File: src/rtl/reg_wb_arbiter.sv
// Two-source writeback arbiter for the register file's single write port.
// Round-robin or fixed-priority grant with a source-1 starvation guard; output is registered.
module reg_wb_arbiter #(
   parameter int unsigned PRIORITY_MODE = 0,
   parameter int unsigned MAX_WAIT      = 4
) (
   input  logic        clk,
   input  logic        rst,
   input  logic        s0_valid,
   input  logic [4:0]  s0_addr,
   input  logic [31:0] s0_data,
   output logic        s0_ready,
   input  logic        s1_valid,
   input  logic [4:0]  s1_addr,
   input  logic [31:0] s1_data,
   output logic        s1_ready,
   output logic [4:0]  rd_addr,
   output logic        rd_write_enable,
   output logic [31:0] rd_write_data,
   output logic [3:0]  s1_wait_cnt
);

   localparam logic [3:0] MAX_WAIT_C = 4'(MAX_WAIT);

   logic        last_grant_q, last_grant_d;
   logic [3:0]  wait_cnt_q, wait_cnt_d;
   logic [4:0]  rd_addr_q, rd_addr_d;
   logic        rd_we_q, rd_we_d;
   logic [31:0] rd_data_q, rd_data_d;
   logic        gnt0, gnt1;

   // Grant selection; reset holds both readies low.
   always_comb begin
      gnt0 = 1'b0;
      gnt1 = 1'b0;
      if (!rst) begin
         if (s0_valid && s1_valid) begin
            if (PRIORITY_MODE == 0) begin
               if (last_grant_q) gnt0 = 1'b1;
               else              gnt1 = 1'b1;
            end else begin
               if (wait_cnt_q == MAX_WAIT_C) gnt1 = 1'b1;
               else                          gnt0 = 1'b1;
            end
         end else begin
            gnt0 = s0_valid;
            gnt1 = s1_valid;
         end
      end
   end

   always_comb begin
      last_grant_d = last_grant_q;
      wait_cnt_d   = 4'd0;
      rd_addr_d    = rd_addr_q;
      rd_data_d    = rd_data_q;
      rd_we_d      = 1'b0;
      if (gnt0) begin
         last_grant_d = 1'b0;
         rd_addr_d    = s0_addr;
         rd_data_d    = s0_data;
         rd_we_d      = (s0_addr != 5'd0);
      end else if (gnt1) begin
         last_grant_d = 1'b1;
         rd_addr_d    = s1_addr;
         rd_data_d    = s1_data;
         rd_we_d      = (s1_addr != 5'd0);
      end
      // Starvation counter only runs in fixed-priority mode.
      if (PRIORITY_MODE != 0 && s1_valid && !gnt1) begin
         if (wait_cnt_q < MAX_WAIT_C) wait_cnt_d = wait_cnt_q + 4'd1;
         else                         wait_cnt_d = wait_cnt_q;
      end
   end

   always_ff @(posedge clk) begin
      if (rst) begin
         last_grant_q <= 1'b1;
         wait_cnt_q   <= 4'd0;
         rd_addr_q    <= 5'd0;
         rd_we_q      <= 1'b0;
         rd_data_q    <= 32'd0;
      end else begin
         last_grant_q <= last_grant_d;
         wait_cnt_q   <= wait_cnt_d;
         rd_addr_q    <= rd_addr_d;
         rd_we_q      <= rd_we_d;
         rd_data_q    <= rd_data_d;
      end
   end

   assign s0_ready        = gnt0;
   assign s1_ready        = gnt1;
   assign rd_addr         = rd_addr_q;
   assign rd_write_enable = rd_we_q;
   assign rd_write_data   = rd_data_q;
   assign s1_wait_cnt     = wait_cnt_q;

endmodule
File: config.mk
export PLATFORM = ihp-sg13g2
export DESIGN_NAME = reg_wb_arbiter
export DESIGN_NICKNAME = d
export VERILOG_FILES = /design/src/rtl/reg_wb_arbiter.sv
export SDC_FILE = /design/constraint.sdc
export NUM_CORES = 1
export LEC_CHECK = 0
export BUFFER_PORTS_ARGS = -buffer_cell sg13g2_buf_4
export CAP_MARGIN = 15
export CORE_MARGIN = 17
export CORE_UTILIZATION = 46
export CTS_BUF_LIST = sg13g2_buf_2 sg13g2_buf_4 sg13g2_buf_8
export DETAILED_ROUTE_END_ITERATION = 10
export PLACE_DENSITY = 0.81
export SETUP_SLACK_MARGIN = 0.02
export SYNTH_ARGS = -nofsm -noshare
export SYNTH_HDL_FRONTEND = slang
export SYNTH_SLANG_ARGS = --single-unit
File: constraint.sdc
create_clock -name clk -period 0.8 [get_ports clk]
set_input_delay 0.12 -clock clk [delete_from_list [all_inputs] [get_ports clk]]
set_output_delay 0.12 -clock clk [all_outputs]
set_load 0.005 [all_outputs]
==> Word level (Yosys, flattened, before mapping) <==
Cells that the tools add are included.
{ "totals": {"ff_bits": 39, "latch_bits": 0, "mem_bits_rw": 0, "mem_bits_ro": 0, "in_bits": 78, "out_inout_bits": 44, "wordCells": 22, "memories": 0} }
{ "op_classes": {"add_sub_neg": 0, "multipliers": 0, "div_mod_pow": 0, "order_cmp": 0, "n_eq_ne": 0, "shifts": 0, "n_mux": 14, "bitwise": 0, "reduce_logical": 4} }
{ "op_table": {"columns": ["op", "n"], "rows": [
  ["2-to-1 mux 32 bit", 2],
  ["2-to-1 mux 1 bit", 10],
  ["2-to-1 mux 5 bit", 2],
  ["nonzero test 5 bit", 2],
  ["nonzero test 2 bit", 1],
  ["logical AND 1 bit", 1]
]} }

==> Longest topological paths before layout <==
Gate-level depths: netlist of the first run.
{ "depth": {"word_depth": 5, "depth_mapped": 5} }

==> Worst setup path before layout of the first run <==
Ideal clock, no wire load.
{ "synth_path": {"path_type": "reg2reg", "startpoint": "register last_grant_q", "endpoint": "register rd_addr_q[4], in the netlist rd_addr[4]", "setup_time_ps": 121, "arrival_ps": 697, "required_time_ps": 679, "setup_slack_ps": -18, "stages_incl_launch_ff": 6, "path_buffers": 2, "period_less_slack_ps": 818, "path_cell_list": "dfrbpq_1 nand2b_1 buf_4 buf_2 and3_1 or3_1"} }
{ "synth_via": {"elab_chain_cells": 4, "elab_cells_between_ends": 8} }
{ "synth_rtl": {"columns": ["element", "line", "rtl"], "rows": [
  ["start: declaration", "25", "logic last_grant_q, last_grant_d;"],
  ["start signal: assignment", "84", "last_grant_q <= last_grant_d;"],
  ["2-to-1 mux 1 bit", "39", "if (last_grant_q) gnt0 = 1'b1;"],
  ["2-to-1 mux 1 bit", "37", "if (s0_valid && s1_valid) begin"],
  ["2-to-1 mux 1 bit", "36", "if (!rst) begin"],
  ["2-to-1 mux 5 bit / nonzero test 2 bit (equally long branches)", null, null],
  ["end signal: assignment", "86", "rd_addr_q <= rd_addr_d;"],
  ["end: declaration", "27", "logic [4:0] rd_addr_q, rd_addr_d;"]
]} }
Several ways; a longest one is shown, not always the timed one.
A chain may end at the register's enable or synchronous reset.

==> Worst setup path in the final report of the first run <==
{ "layout_path": {"startpoint": "register last_grant_q", "endpoint": "register rd_addr_q[2], in the netlist rd_addr[2]"} }
Same word-level chain as after synthesis.

==> metrics, run 1 <==
Period minus WS final=967 ps; worst setup path startpoint=last_grant_q$_SDFFE_PP1P_; CP Launch Type=register; row cnt=25; CTS Buf Count=9; CP Class=register to register; status=finished, violations left; first-pass GRT wire length=18300 um; routed len/inst=25.4 um; post-synthesis cell type count=21; Yosys reg bits=39; pin count of the biggest net entering global routing=9; Setup TNS=-4030 ps; post-synthesis xor/xnor area fraction=0; final hold violations=0; Clock power frac=0.183; power density over cell area=649 nW/um^2; max_cap viols=0; max-slew violations=0; WL Metal3=4880 um; setup ws final=-167 ps; violated checks=setup timing; Worst Hold Class=input pin to register; H-tree levels=3; Max Clk Rate=1030 MHz; ys flop type=dfrbpq_1; largest family of logic cells by synthesized area=simple AND/OR/NAND/NOR gates; Setup Viol. Count Final=39; routability cong.=0.511; initial antenna violation count=0; vias in the first global route=2705; synth top area cells=dfrbpq_1, a221oi_1, and3_1; Mapped Cells=277; combinational share of power=0.207; hold path start=rst; max_slew headroom=0.927; simple-gate share of the synthesized area=0.376; internal power=3.89 mW; share of cells above drive strength 1=0.367; vias per cell=5.55; RSZ-0062 raised after global routing=true; Metal4 wire length=447 um; R2R Path Start=last_grant_q$_SDFFE_PP1P_; Final Power=4.74 mW; Seq pwr share=0.610; FF-to-FF path depth=6; hold endpoint=last_grant_q$_SDFFE_PP1P_; Worst Tran Pin Value=183 ps; hold slack final=146 ps; R2R Path End=rd_addr[2]$_SDFFE_PP0P_; Synth area leader=dfrbpq_1; worst path required time=910 ps; All-Layer GR Usage=0.0932; sw frac=0.180; Final nets=556; CP Cell Sequence=nand2b_2 -> buf_2 -> buf_8 -> buf_16 -> a221oi_1 -> or3_1; cts hold-fix bufs=0; crit path DAT=1080 ps; CTS tree=built; Die Area=17900 sq um; max-fanout violation count=0; mux share of post-synthesis cell area=0; Residual DRC=0; Worst-Skew Late Latency=230 ps; Hold Path Depth=3; clk_skew=5.93 ps; reg2reg setup slack=-170 ps; CTS root buf=buf_4; Total Wirelength=12100 um; gr ovfl total=0; clock-pin slew on the worst setup and hold paths=40 ps; Initial Util=0.486; Worst setup EP type=register; Detailed Place HPWL=9920 um; Core ar.=9390 sq um; ANT cells=0; crit-path max cell delay=180 ps; Pre-antenna DRT Iters=5; Post-DRT Antenna Nets=0; total clock sinks=39; post-synthesis compound-gate area fraction=0.126; Final Cycle Share=1.21; tap cells=0; register area share after synthesis=0.418; Die H=134 um; Avg Cell Area, Syn=16.5 sq um; via count=2646; 1st-iter DRT viols=193; CP Max Fanout=6; Die Width=134 um; total net switching power=850 uW; Area Overhead vs Synth=59.8%; mapped cell area=4570 sq um; I/O pin count=122; yosys warns=1; wl on Metal2=6800 um; post-synth top area share=0.418; slowest CP cell=dfrbpq_1; Port Buf Inserts=117; Worst VDD drop=0.0168 V; Leakage=202 nW; Max Root-Sink Buffers=2
==> cells by family (layout without fill, tap and decap cells) <==
logic type / after synthesis / in the layout
AND/OR/NAND/NOR: 159 / 159
AO/OA/AOI/OAI: 40 / 40
flip-flops: 39 / 39
buffers and inverters: 37 / 196
other: 2 / 43
==> how the worst max path moves through the flow <==
stage,slack [ps],cells past startpoint,to
6_report,-170,6,rd_addr[2]$_SDFFE_PP0P_
2_1_floorplan,-20,5,rd_addr[4]$_SDFFE_PP0P_
4_1_cts,-130,6,rd_addr[2]$_SDFFE_PP0P_
3_3_place_gp,-90,6,rd_write_data[18]$_SDFFE_PP0P_
5_1_grt,-200,6,rd_write_data[0]$_SDFFE_PP0P_
3_5_place_dp,-120,5,rd_write_data[3]$_SDFFE_PP0P_
==> critical path: cells and delay by family, from the launching register on <==
family	cells	cell delay [ps]
and+or+nand+nor	2	250
DFF	1	180
AOI/OAI and AO/OA	1	170
buffers and inverters	3	250
==> sequential cells by signal (all words and copies together) (netlist names) <==
signal,count
rd_write_enable,1
rd_write_data,32
rd_addr,5
last_grant_q,1
==> area by class of cell <==
type	count	area (sq um)
fill	395	2090
tie	43	312
inverter	3	20.0
clock buffer	9	131
clock inverter	1	5.44
sequential	39	1910
timing repair buffer	183	2620
multi-input combinational	199	2300
==> timing repair <==
action | 4_1_cts | 5_1_grt
endpoints found under the setup margin | 39 | 40
resized for setup | 14 | 4
pin swaps | 29 | 25
setup buffers | 6 | 0
==> layout by cell type (no fill, tap or decap) <==
master / instances
tielo: 4
tiehi: 39
inv_2: 2
and2_2: 1
buf_1: 23
nor2b_2: 2
dfrbpq_1: 39
nand2b_1: 40
nor4_1: 2
inv_1: 2
and3_1: 37
o21ai_1: 1
nand2b_2: 1
buf_2: 14
or3_1: 37
and2_1: 37
nand2_1: 1
nor3_1: 1
buf_4: 137
buf_8: 16
buf_16: 2
a221oi_1: 38
a21o_1: 1
==> per-stage QoR <==
step / cell area [sq um] / std cells / worst slack [ps] / utilization
after floorplan: 4860 / 318 / -18.1 / -
after global placement: 6950 / 461 / -86.9 / 0.740
after detailed placement: 6950 / 461 / -120 / 0.740
after CTS: 7260 / 477 / -134 / 0.773
after global routing: 7300 / 477 / -197 / 0.777
final: 7300 / 477 / -167 / 0.777
==> synthesized netlist by cell type, types with 2 or more instances <==
| cell | count |
|---|---|
| or3_1 | 37 |
| nand2b_1 | 41 |
| and2_1 | 38 |
| a221oi_1 | 38 |
| buf_4 | 7 |
| inv_2 | 2 |
| buf_1 | 16 |
| and3_1 | 37 |
| buf_2 | 10 |
| dfrbpq_1 | 39 |
| nor4_1 | 2 |
==> power groups by stage <==
stage	Combinational (mW)	Sequential, mW	Clock, mW
global placement	0.909	2.92	0
global route	1.06	2.90	0.980
CTS	0.971	2.89	0.891
finish	0.981	2.89	0.866
floorplan	0.348	2.91	0
detailed placement	0.928	2.92	0
==> metal layers <==
layer	GRT usage	part of all wire	vias up
Metal1	-	-	1393
Metal2	0.252	0.56	1180
Metal3	0.133	0.40	73
Metal4	0.00210	0.037	0
Metal5	0	0	-
(Power assumes the default switching activity.)
==> inputs of run 2 (changes only) <==
--- a/config.mk
+++ b/config.mk
@@ -16,3 +16,4 @@
 export SYNTH_ARGS = -nofsm -noshare
 export SYNTH_HDL_FRONTEND = slang
 export SYNTH_SLANG_ARGS = --single-unit
+export TNS_END_PERCENT = 1
==> metrics, run 2 (synthesis results as in run 1) <==
status=finished, violations left; violated checks=setup timing; via count=2637 (-0.34%); max_slew headroom=0.921 (-0.00586); hold slack final=165 ps (+19.5 ps); reg2reg setup slack=-140 ps (+30 ps); Final Cycle Share=1.17 (-0.0385); CTS Buf Count=9 (unchanged); Die Area=17900 sq um (unchanged); Max Clk Rate=1070 MHz (+3.3%); Total Wirelength=12000 um (-0.74%); R2R Path Start=last_grant_q$_SDFFE_PP1P_; vias in the first global route=2855 (+5.5%); routed len/inst=25.3 um (-0.53%); All-Layer GR Usage=0.0961 (+0.00291); Setup TNS=-3200 ps (+825 ps); 1st-iter DRT viols=248 (+28%); final hold violations=0 (unchanged); share of cells above drive strength 1=0.380 (+0.0134); commonest non-fill, non-tap cell in the layout=buf_4; WP buf/inv=3 (unchanged); Worst Hold Class=input pin to register; H-tree levels=3 (unchanged); Area Overhead vs Synth=60.4%; hold endpoint=rd_write_data[12]$_SDFFE_PP0P_; Worst setup EP type=register; Final Power=4.73 mW (-0.18%); CTS root buf=buf_4; wl on Metal2=7200 um (+5.9%); pin count of the biggest net entering global routing=9 (unchanged); Period minus WS final=936 ps (-30.8 ps); CP Max Fanout=6 (unchanged); clk_skew=6.80 ps (+0.877 ps); RSZ-0062 raised after global routing=true; Pre-antenna DRT Iters=4 (-1); Final nets=555 (-0.18%); R2R Path End=rd_write_data[0]$_SDFFE_PP0P_; CP Launch Type=register; ANT cells=0 (unchanged); CP Cell Sequence=nand2b_2 -> buf_8 -> buf_8 -> buf_8 -> a221oi_1 -> or3_1; Die Width=134 um (unchanged); crit-path max cell delay=180 ps (about the same); Detailed Place HPWL=10100 um (+1.7%); CP most frequent cell=buf_8; crit path DAT=1040 ps (-40 ps); I/O pin count=122 (unchanged); Hold Path Depth=4 (+1); Setup Viol. Count Final=40 (+2.6%); Leakage=193 nW (-4.2%); slowest CP cell=dfrbpq_1; Metal4 wire length=276 um (-38%); Max Root-Sink Buffers=2 (unchanged); Worst-Skew Late Latency=230 ps (about the same); FF-to-FF path depth=6 (unchanged); Core ar.=9390 sq um (unchanged); CTS tree=built; Initial Util=0.486 (unchanged); routability cong.=0.516 (+0.94%); tap cells=0 (unchanged); total clock sinks=39 (unchanged); leading cell types in the layout, fill and taps excluded=buf_4, nand2b_1, dfrbpq_1, tiehi; max_cap viols=0 (unchanged); power density over cell area=646 nW/um^2 (-0.52%); max reg flops=32 (unchanged); WL Metal3=4560 um (-6.6%); vias per cell=5.54 (-0.13%); CP Class=register to register; max-fanout violation count=0 (unchanged); Die H=134 um (unchanged); worst path required time=910 ps (about the same); clock-pin slew on the worst setup and hold paths=50 ps (about the same); row cnt=25 (unchanged); max-slew violations=0 (unchanged); Post-DRT Antenna Nets=0 (unchanged); Worst Tran Pin Value=198 ps (+14.7 ps); hold path start=s1_data[12]; gr ovfl total=0 (unchanged); Port Buf Inserts=117 (unchanged); CP top delay family=buffers and inverters; Residual DRC=0 (unchanged); setup ws final=-136 ps (+30.8 ps); Worst VDD drop=0.00813 V (-52%); initial antenna violation count=0 (unchanged); first-pass GRT wire length=19100 um (+4.6%)
run 2: cell types whose count changed in the layout (fill, tap and decap cells not counted), sizes merged:
cell  delta
buf      -1
run 2: power by group:
group / internal, mW / switching, mW
sequential: 2.83 / 0.0605
combinational: 0.652 / 0.341
clock: 0.416 / 0.430
total: 3.90 / 0.832
run 2: metrics by stage:
| stage | cell area, sq um | util | setup slack [ps] | std cells |
|---|---|---|---|---|
| final | 7320 | 0.780 | -136 | 476 |
| after global routing | 7320 | 0.780 | -169 | 476 |
| after CTS | 7310 | 0.779 | -151 | 475 |
| after detailed placement | 7110 | 0.758 | -129 | 463 |
| after global placement | 7110 | 0.758 | -120 | 463 |
| after floorplan | 4860 | - | -18.1 | 318 |
run 2: area by class of cell:
type	instances	area (sq um)
multi-input cells	199	2300
repair buffers	182	2640
inverters	3	20.0
flip-flops and latches	39	1910
clock inverters	1	5.44
clock buffers	9	131
tie cells	43	312
fillers	427	2060
run 2: timing repair:
action | 4_1_cts | 5_1_grt
setup buffers | 2 | 1
endpoints found under the hold margin | 0 | 0
pin swaps | 0 | 11
hold buffers | 0 | 0
endpoints found under the setup margin | 39 | 40
gates resized for setup | 4 | 1
run 2: per-layer routing:
metal   vias to the layer above  global-route usage  share of wire
Metal5                        -                   0              0
Metal4                        0                   0          0.023
Metal3                       61               0.131           0.38
Metal2                     1185               0.271           0.60
Metal1                     1391                   -              -
run 2: worst max-delay path by stage:
stage                              start                             end  cells after the start
2_1_floorplan  last_grant_q$_SDFFE_PP1P_         rd_addr[4]$_SDFFE_PP0P_                      5
3_3_place_gp                    s1_valid   rd_write_data[2]$_SDFFE_PP0P_                      6
3_5_place_dp                    s0_valid  rd_write_data[17]$_SDFFE_PP0P_                      6
4_1_cts        last_grant_q$_SDFFE_PP1P_                        s0_ready                      4
5_1_grt        last_grant_q$_SDFFE_PP1P_   rd_write_data[0]$_SDFFE_PP0P_                      6
6_report       last_grant_q$_SDFFE_PP1P_   rd_write_data[0]$_SDFFE_PP0P_                      6
run 2: tightest hold or removal path, cell delays in order:
cell and delay, ps:
buf_4 60, nand2b_1 30, a221oi_1 30, or3_1 120
==> inputs of run 3 (changes only) <==
--- a/config.mk
+++ b/config.mk
@@ -10,10 +10,11 @@
 export CORE_MARGIN = 17
 export CORE_UTILIZATION = 46
 export CTS_BUF_LIST = sg13g2_buf_2 sg13g2_buf_4 sg13g2_buf_8
+export CTS_CLUSTER_SIZE = 8
 export DETAILED_ROUTE_END_ITERATION = 10
+export GPL_TIMING_DRIVEN = 0
 export PLACE_DENSITY = 0.81
 export SETUP_SLACK_MARGIN = 0.02
 export SYNTH_ARGS = -nofsm -noshare
 export SYNTH_HDL_FRONTEND = slang
 export SYNTH_SLANG_ARGS = --single-unit
-export TNS_END_PERCENT = 1
==> metrics, run 3 (synthesis results as in run 1) <==
CTS tree=built; Leakage=186 nW (-3.6%); max-fanout violation count=0 (unchanged); Period minus WS final=1130 ps (+197 ps); Area Overhead vs Synth=67.7%; worst setup path startpoint=last_grant_q$_SDFFE_PP1P_; clk_skew=7.45 ps (+0.644 ps); Metal3 Use GR=0.140 (+0.00942); gr ovfl total=0 (unchanged); max-slew violations=0 (unchanged); 1st-iter DRT viols=258 (+4.0%); CP most frequent cell=buf_8; Setup Viol. Count Final=40 (unchanged); total clock sinks=39 (unchanged); max_cap viols=0 (unchanged); Port Buf Inserts=117 (unchanged); Detailed Place HPWL=10800 um (+6.6%); Pre-antenna DRT Iters=4 (unchanged); Residual DRC=0 (unchanged); Non-Filler Instances=497 (+4.4%); Setup TNS=-9830 ps (-6630 ps); CTS Buf Count=9 (unchanged); row cnt=25 (unchanged); Max Clk Rate=882 MHz (-17%); All-Layer GR Usage=0.105 (+0.00913); Metal4 Use GR=0.00681 (+0.00681); Worst Tran Pin Value=208 ps (+10.2 ps); Filler cells=373 (-13%); via count=2803 (+6.3%); cts hold-fix bufs=0 (unchanged); final hold violations=0 (unchanged); RSZ-0062 raised after global routing=true; CP Max Fanout=8 (+2); Finished Core Util=0.816 (+0.0357); CP Class=register to register; R2R Path Start=last_grant_q$_SDFFE_PP1P_; tap cells=0 (unchanged); initial antenna violation count=0 (unchanged); Max Root-Sink Buffers=2 (unchanged); slowest CP cell=dfrbpq_2; vias in the first global route=2916 (+2.1%); CP Cell Sequence=nand2b_2 -> buf_8 -> buf_1 -> buf_8 -> buf_8 -> buf_8 -> a221oi_1 -> or3_1; FF-to-FF path depth=8 (+2); Core ar.=9390 sq um (unchanged); pre-CTS setup slack=-536 ps (-407 ps); Final Cycle Share=1.42 (+0.246); crit path DAT=1240 ps (+200 ps); routability cong.=0.515 (-0.16%); leading cell types in the layout, fill and taps excluded=buf_4, buf_1, nand2b_1, tiehi; Top Usage Layer GRT=Metal2; Initial Util=0.486 (unchanged); Final nets=576 (+3.8%); vias per cell=5.64 (+1.8%); Hold Path Depth=3 (-1); violated checks=setup timing; I/O pin count=122 (unchanged); max reg flops=32 (unchanged); routed len/inst=27.6 um (+9.2%); Metal2 Track Usage GR=0.293 (+0.0228); ANT cells=0 (unchanged); pin count of the biggest net entering global routing=9 (unchanged); clock-pin slew on the worst setup and hold paths=40 ps (about the same); Worst VDD drop=0.00936 V (+15%); CP Launch Type=register; hold path start=s0_valid; crit-path max cell delay=190 ps (about the same); worst path required time=900 ps (about the same); power density over cell area=630 nW/um^2 (-2.4%); Die H=134 um (unchanged); Worst-Skew Late Latency=220 ps (about the same); Die Width=134 um (unchanged); H-tree levels=3 (unchanged); Worst setup EP type=register; Total Wirelength=13700 um (+14%); Final Power=4.83 mW (+2.1%); share of cells above drive strength 1=0.350 (-0.0302); Post-DRT Antenna Nets=0 (unchanged); CTS root buf=buf_4; commonest non-fill, non-tap cell in the layout=buf_4; setup ws final=-334 ps (-197 ps); max_slew headroom=0.917 (-0.00405); status=finished, violations left; cell count after placement=467 (+0.86%); first-pass GRT wire length=20400 um (+6.6%); Die Area=17900 sq um (unchanged); Worst Hold Class=input pin to register
==> run 3: cell types whose count changed in the layout (fill, tap and decap cells not counted), moves of 2 or more <==
cell / before / now
buf_1: 16 / 46
buf_4: 142 / 126
buf_2: 14 / 12
buf_8: 18 / 20
buf_16: 1 / 8
==> run 3: power breakdown <==
group	total, mW	internal (mW)	switching, mW
Combinational	1.08	0.705	0.377
Clock	0.851	0.416	0.435
Sequential	2.89	2.83	0.0636
Total	4.83	3.95	0.875
==> run 3: routing by layer <==
metal,up-vias,routed length (um)
Metal1,1432,-
Metal2,1258,7770
Metal3,113,5220
Metal4,0,739
Metal5,-,0
==> run 3: stage by stage <==
| stage | hold slack, ps | instance area, sq um |
|---|---|---|
| final | 168 | 7660 |
| after global routing | 145 | 7660 |
| after CTS | 142 | 7460 |
| after detailed placement | 353 | 6790 |
| after global placement | 347 | 6560 |
| after floorplan | 253 | 4860 |
==> run 3: worst max-delay path: cells and delay by family (launching register included) <==
family          cells  cell delay, ps
buf+inv             5             400
compound gates      1             170
flops               1             190
simple gates        2             250
==> run 3: cell type report <==
cell class              instances  area [sq um]  area share
flip-flops and latches         39          1910       0.250
clock buffers                   9           131      0.0171
clock inverters                 1          5.44    0.000711
multi-input cells             199          2300       0.301
inverters                       3          20.0     0.00261
tie cells                      43           312      0.0407
plain buffers                  33           466      0.0609
repair buffers                170          2510       0.328
==> run 3: timing repair <==
| item | 4_1_cts | 5_1_grt |
|---|---|---|
| hold endpoints to repair | 0 | 0 |
| endpoints found under the setup margin | 40 | 40 |
| resized for setup | 53 | 21 |
| setup buffers | 15 | 12 |
| pin swaps | 10 | 20 |
==> run 3: final timing paths <==
path	end	slack (ps)
worst max register to register	rd_addr[1]$_SDFFE_PP0P_	-330
worst min-delay path	rd_write_enable$_SDFF_PP0_	170
worst max-delay path	rd_addr[1]$_SDFFE_PP0P_	-330
worst min register to register	rd_addr[1]$_SDFFE_PP0P_	400
